<file path="config.mk">
export PLATFORM = asap7
export DESIGN_NAME = stim_sequencer
export DESIGN_NICKNAME = d
export VERILOG_FILES = /design/src/rtl/stim_pkg.sv /design/src/rtl/stim_lcg.sv /design/src/rtl/stim_sequencer.sv
export SDC_FILE = /design/constraint.sdc
export NUM_CORES = 2
export LEC_CHECK = 0
export BUFFER_PORTS_ARGS = -buffer_cell BUFx3_ASAP7_75t_R
export CORE_MARGIN = 1
export CORE_UTILIZATION = 52
export CORNER = WC
export DETAILED_ROUTE_END_ITERATION = 8
export HOLD_SLACK_MARGIN = 5.0
export PLACE_DENSITY = 0.79
export SLEW_MARGIN = 10
export SYNTH_ARGS = -nofsm -noshare
export SYNTH_HDL_FRONTEND = slang
export SYNTH_SLANG_ARGS = --single-unit
</file>
<file path="constraint.sdc">
# times in ps, capacitances in fF
create_clock -name clk -period 4450 [get_ports clk]
set_input_delay 445 -clock clk [delete_from_list [all_inputs] [get_ports clk]]
set_output_delay 445 -clock clk [all_outputs]
set_load 10 [all_outputs]
</file>
<file path="src/rtl/stim_pkg.sv">
`default_nettype none
// ============================================================================
// Module      : stim_pkg
// Description : Shared constants, state encoding and MISR helper for the
//               stimulus sequencer (LCG constants, word width, MISR taps).
// Revision    : 1.0 - initial release
// ============================================================================
package stim_pkg;

  localparam int          WORD_W    = 32;
  localparam logic [31:0] LCG_MULT  = 32'h41C6_4E6D;
  localparam logic [31:0] LCG_INC   = 32'h0000_3039;
  // Feedback taps at bits 31, 21, 1 and 0 of the signature register.
  localparam logic [31:0] MISR_TAPS = 32'h8020_0003;

  typedef enum logic [2:0] {
    ST_IDLE    = 3'd0,
    ST_DUT_RST = 3'd1,
    ST_FILL    = 3'd2,
    ST_APPLY   = 3'd3,
    ST_SAMPLE  = 3'd4,
    ST_DONE    = 3'd5
  } state_t;

  // One MISR step: shift left, feed back the XOR of the tapped bits into
  // bit 0, then absorb the folded response word.
  function automatic logic [31:0] misr_step(input logic [31:0] sig,
                                            input logic [31:0] fold);
    return {sig[30:0], ^(sig & MISR_TAPS)} ^ fold;
  endfunction

endpackage
`default_nettype wire

</file>
<file path="src/rtl/stim_lcg.sv">
`default_nettype none
// ============================================================================
// Module      : stim_lcg
// Description : 32-bit linear congruential generator. o_word is the value the
//               state will take on the next step, so the word emitted by a
//               step is the new state.
// Ports       : clk, rst    - clock, synchronous active-high reset
//               i_load      - load i_seed into the state
//               i_step      - advance the state by one LCG iteration
//               i_seed      - seed value
//               o_word      - next LCG state (emitted word)
// Revision    : 1.0 - initial release
// ============================================================================
module stim_lcg
  import stim_pkg::*;
(
  input  logic        clk,
  input  logic        rst,
  input  logic        i_load,
  input  logic        i_step,
  input  logic [31:0] i_seed,
  output logic [31:0] o_word
);

  logic [31:0] r_state;
  logic [31:0] w_next;

  assign w_next = (r_state * LCG_MULT) + LCG_INC;
  assign o_word = w_next;

  always_ff @(posedge clk) begin
    if (rst) begin
      r_state <= '0;
    end else if (i_load) begin
      r_state <= i_seed;
    end else if (i_step) begin
      r_state <= w_next;
    end
  end

endmodule
`default_nettype wire

</file>
<file path="src/rtl/stim_sequencer.sv">
`default_nettype none
// ============================================================================
// Module      : stim_sequencer
// Description : Drives pseudo-random stimulus vectors into a DUT and
//               compacts its responses into a 32-bit MISR signature.
// Ports       : clk, rst      - clock, synchronous active-high reset
//               start         - run request (sampled only in IDLE)
//               seed          - LCG seed captured on start
//               num_vectors   - vectors per run captured on start
//               dut_rst_n     - active-low DUT reset
//               dut_in        - stimulus vector
//               dut_out       - DUT response
//               busy, done    - status (done is a one-cycle pulse)
//               vec_count     - vectors applied in current/last run
//               signature     - response signature
// Revision    : 1.0 - initial release
// ============================================================================
module stim_sequencer
  import stim_pkg::*;
#(
  parameter int IN_W       = 335,
  parameter int OUT_W      = 412,
  parameter int RST_CYCLES = 2
) (
  input  logic             clk,
  input  logic             rst,
  input  logic             start,
  input  logic [31:0]      seed,
  input  logic [15:0]      num_vectors,
  output logic             dut_rst_n,
  output logic [IN_W-1:0]  dut_in,
  input  logic [OUT_W-1:0] dut_out,
  output logic             busy,
  output logic             done,
  output logic [15:0]      vec_count,
  output logic [31:0]      signature
);

  localparam int NWORDS  = (IN_W + WORD_W - 1) / WORD_W;
  localparam int LAST_IW = IN_W - WORD_W * (NWORDS - 1);
  localparam int NSLICE  = (OUT_W + WORD_W - 1) / WORD_W;
  localparam int LAST_OW = OUT_W - WORD_W * (NSLICE - 1);
  localparam int WI_W    = (NWORDS > 1) ? $clog2(NWORDS) : 1;
  localparam int RC_W    = (RST_CYCLES > 1) ? $clog2(RST_CYCLES) : 1;

  state_t            r_state;
  state_t            w_state_nxt;
  logic [RC_W-1:0]   r_rst_cnt;
  logic [WI_W-1:0]   r_widx;
  logic [15:0]       r_num;
  logic [15:0]       r_vec;
  logic [31:0]       r_sig;
  logic [IN_W-1:0]   r_stage;
  logic [IN_W-1:0]   r_dut_in;

  logic              w_lcg_load;
  logic              w_lcg_step;
  logic [31:0]       w_lcg_word;
  logic [IN_W-1:0]   w_stage_nxt;
  logic [31:0]       w_slice [NSLICE];
  logic [31:0]       w_fold;
  logic              w_rst_last;
  logic              w_word_last;
  logic              w_more;

  stim_lcg u_lcg (
    .clk    (clk),
    .rst    (rst),
    .i_load (w_lcg_load),
    .i_step (w_lcg_step),
    .i_seed (seed),
    .o_word (w_lcg_word)
  );

  assign w_rst_last  = (r_rst_cnt == RC_W'(RST_CYCLES - 1));
  assign w_word_last = (r_widx == WI_W'(NWORDS - 1));
  // 17-bit compare so num_vectors = 65535 cannot wrap the count.
  assign w_more      = (({1'b0, r_vec} + 17'd1) < {1'b0, r_num});

  // Staging update: only the word selected by r_widx takes the LCG output;
  // the top word is truncated to the bits that exist.
  for (genvar k = 0; k < NWORDS; k++) begin : g_stage
    if (k < NWORDS - 1) begin : g_full
      assign w_stage_nxt[k*WORD_W +: WORD_W] =
        (r_widx == WI_W'(k)) ? w_lcg_word : r_stage[k*WORD_W +: WORD_W];
    end else begin : g_last
      assign w_stage_nxt[IN_W-1 : k*WORD_W] =
        (r_widx == WI_W'(k)) ? w_lcg_word[LAST_IW-1:0] : r_stage[IN_W-1 : k*WORD_W];
    end
  end

  // Response slices; the top slice is zero-padded when OUT_W is not a
  // multiple of the word width.
  for (genvar g = 0; g < NSLICE; g++) begin : g_slice
    if (g < NSLICE - 1) begin : g_mid
      assign w_slice[g] = dut_out[g*WORD_W +: WORD_W];
    end else if (LAST_OW == WORD_W) begin : g_top_full
      assign w_slice[g] = dut_out[OUT_W-1 -: WORD_W];
    end else begin : g_top_pad
      assign w_slice[g] = {{(WORD_W - LAST_OW){1'b0}}, dut_out[OUT_W-1 : g*WORD_W]};
    end
  end

  always_comb begin
    w_fold = '0;
    for (int i = 0; i < NSLICE; i++) begin
      w_fold = w_fold ^ w_slice[i];
    end
  end

  // FSM: state register
  always_ff @(posedge clk) begin
    if (rst) begin
      r_state <= ST_IDLE;
    end else begin
      r_state <= w_state_nxt;
    end
  end

  // FSM: next state and LCG control
  always_comb begin
    w_state_nxt = r_state;
    w_lcg_load  = 1'b0;
    w_lcg_step  = 1'b0;
    case (r_state)
      ST_IDLE: begin
        if (start) begin
          w_lcg_load  = 1'b1;
          w_state_nxt = ST_DUT_RST;
        end
      end
      ST_DUT_RST: begin
        if (w_rst_last) begin
          w_state_nxt = (r_num == 16'd0) ? ST_DONE : ST_FILL;
        end
      end
      ST_FILL: begin
        w_lcg_step = 1'b1;
        if (w_word_last) begin
          w_state_nxt = ST_APPLY;
        end
      end
      ST_APPLY:  w_state_nxt = ST_SAMPLE;
      ST_SAMPLE: w_state_nxt = w_more ? ST_FILL : ST_DONE;
      ST_DONE:   w_state_nxt = ST_IDLE;
      default:   w_state_nxt = ST_IDLE;
    endcase
  end

  // Datapath registers
  always_ff @(posedge clk) begin
    if (rst) begin
      r_rst_cnt <= '0;
      r_widx    <= '0;
      r_num     <= '0;
      r_vec     <= '0;
      r_sig     <= '0;
      r_stage   <= '0;
      r_dut_in  <= '0;
    end else begin
      case (r_state)
        ST_IDLE: begin
          if (start) begin
            r_num     <= num_vectors;
            r_vec     <= '0;
            r_sig     <= '0;
            r_rst_cnt <= '0;
            r_widx    <= '0;
          end
        end
        ST_DUT_RST: r_rst_cnt <= r_rst_cnt + RC_W'(1);
        ST_FILL: begin
          r_stage <= w_stage_nxt;
          r_widx  <= w_word_last ? '0 : r_widx + WI_W'(1);
        end
        ST_APPLY: r_dut_in <= r_stage;
        ST_SAMPLE: begin
          r_sig <= misr_step(r_sig, w_fold);
          r_vec <= r_vec + 16'd1;
        end
        default: ;
      endcase
    end
  end

  assign busy      = (r_state != ST_IDLE);
  assign done      = (r_state == ST_DONE);
  assign dut_rst_n = !((r_state == ST_IDLE) || (r_state == ST_DUT_RST));
  assign dut_in    = r_dut_in;
  assign vec_count = r_vec;
  assign signature = r_sig;

endmodule
`default_nettype wire

</file>
==> results.toml <==
[clocking]
cts_hold_buf = 0
cts_tree = "done"
postCtsSetupBuffers = 0
cts_resized = 0
cts-htree-levels = 2
clkTransAtPathRegs_ps = 27
clock_latency_ps = 154
cts_root_buf = "BUFx8"
clk_path_buf_depth = 3
cts_buffers = 44
cts_sinks = 774

[placed_design]
placedCellCount = 5789
io_buffers = 848
globalplace.congestion = 0.675
hpwlAfterDp_um = 13700

[setup_path]
r2r_slack_ps = 2818
worstSetupPathType = "register to register"
cp_slowest_cell = "FAx1"
required_ps = 4564
crit_family = "adder cells"
start_kind = "register"
worst_path_largest_cell_delay_ps = 125
path_depth = 25
arrival_ps = 1746
startpoint = "u_lcg.r_state[5]"
critPathBufInv = 5
cp_max_fo = 21
r2r.worst_path.cells = 25
cp-end-kind = "register"
crit_top_cell = "FAx1"
reg2reg_from = "u_lcg.r_state[5]"

[synth]
syn_nets = 6140
ys_ff_latch = 774
synth.avg_cell_area_um2 = 0.126
ys_seq_area_frac = 0.323
synth_cell_type_count = 44
async_flop_share = 0
syn_area_um2 = 698
netlist_instances = 5522
synth_ff_type = "DFFHQNx1"
yosysWarnings = 1

[route]
ant_nets = 0
wl_per_cell_um = 3.04
first_pass_iters = 6
route.detailed.drc = 0
drt-total-wl_um = 17900
vias = 46000
drt-initial-drc-count = 1353
drt-vias-per-instance = 7.83

[min_path]
holdPathStages = 1
holdCritPathClass = "register to register"
hold_start = "r_stage[333]"

[global_routing]
grtUsageTotal = 0.138
grtUsagem2 = 0.311
busiest_layer = "M2"
m3_usage = 0.266
overflow = 0
grt_pass1_vias = 40900
grtUsagem4 = 0.0608
grt_pass1_wl_um = 25200
grt_start_max_net_pins = 172

[timing]
worst_pin_slew_ps = 288
slew_violations = 0
finalSetupTns_ps = 0
period_minus_slack_ps = 1632
setup_violations = 0
fmax_ghz = 0.613
grt_setup_unrepaired = "false"
slew_headroom = 0.0994
finalHoldViolCount = 0
finalCritPeriodShare = 0.367
skew_ps = 21.2

[run]
maxCapViolCount = 0

[floorplanning]
io_pins = 849
initial_core_util = 0.524
dieArea_um2 = 1490
core_um2 = 1330
die_x_um = 38.6
die_y_um = 38.6
rows = 135

[finish]
seqCellArea_um2 = 226
drive_above_1_share = 0.481
mostFrequentLayoutCells = "BUFx3 (854), DFFHQNx1 (772), INVx1 (681)"
multiInputGateArea_um2 = 370
stdcell_count = 5877
nFillCells = 6338
antenna_cells = 0
nets = 6121
syn_to_final_growth_pct = 5.70
layout_commonest_cell = "BUFx3"

[status]
status = "finished, final reports clean"
## final cells by class
class                      instances  share of cell area
tap                              338              0.0134
inverter                         685              0.0407
clock buffer                      66              0.0237
timing repair buffer             906               0.109
multi-input combinational       3092               0.502
clock inverter                    16             0.00496
sequential                       774               0.306
## path summary, 6_finish.rpt
path / to
setup / recovery: r_stage[219]
hold / removal: r_stage[333]
setup reg to reg: r_stage[219]
hold reg to reg: r_stage[333]
## flip-flops by register name, summed over array words and instances, names as in the netlist
register and count:
r_state 3, u_lcg.r_state 32, r_stage 335, signature 32, r_rst_cnt 1, vec_count 16
r_num 16, r_widx 4, dut_in 335
## layer usage
metal | part of all wire | routed length [µm]
M5 | 0.052 | 922
M7 | 0.00022 | 4
M4 | 0.15 | 2740
M2 | 0.34 | 6000
M6 | 0.00011 | 2
M3 | 0.46 | 8210
## stage by stage
step | setup slack, ps | hold slack (ps) | utilization | instance area (µm²)
final | 2818 | 81.3 | 0.554 | 738
after floorplan | 2983 | 78.0 | - | 698
after detailed placement | 2838 | 81.2 | 0.536 | 715
after global routing | 2754 | 82.8 | 0.554 | 738
after CTS | 2820 | 81.2 | 0.552 | 736
after global placement | 2857 | 80.6 | 0.536 | 715
## cell families (layout without fill, tap and decap cells)
group / count (synthesis) / after routing / synth area share
buf+inv: 1656 / 1673 / 0.146
simple gates: 1175 / 1175 / 0.149
compound gates: 1053 / 1053 / 0.175
flops: 774 / 774 / 0.323
xor+xnor: 676 / 676 / 0.155
fa+ha+maj: 188 / 188 / 0.0515
## cell usage after synthesis, types with 2 or more instances
library cell  instances  area, µm²
AO22x1               15       1.97
DFFHQNx1            774        226
NAND3x1               4      0.642
OR2x2                52       4.55
BUFx2               939       68.5
OR5x1                 3      0.350
AND4x1               17       1.74
OR3x1                57       4.99
AOI21x1              32       3.73
OA21x2              104       10.6
INVx1               682       29.8
AO211x2               3      0.700
OAI21x1              29       3.38
XOR2x2              123       19.7
OR4x1                 8      0.816
AO21x1              127       11.1
AOI221x1              2      0.408
AO31x2                2      0.467
BUFx6f               12       1.75
AO221x1              28       4.08
INVx2                 3      0.175
XNOR2x2             553       88.7
NAND2x1             663       58.0
AND3x4                2      0.408
AND3x1               85       7.44
AOI22x1               3      0.437
AND2x2              165       14.4
FAx1                155       31.6
OA22x2                2      0.292
OAI22x1              47       6.85
BUFx3                19       1.66
AO32x1               20       2.33
AOI211x1             13       2.27
NOR2x1              114       9.97
MAJx2                33       4.33
OA211x2             624       72.8
Power is left out: the tool's default activity adds up to more than one toggle a clock period on the data nets, which glitch-free logic cannot reach.
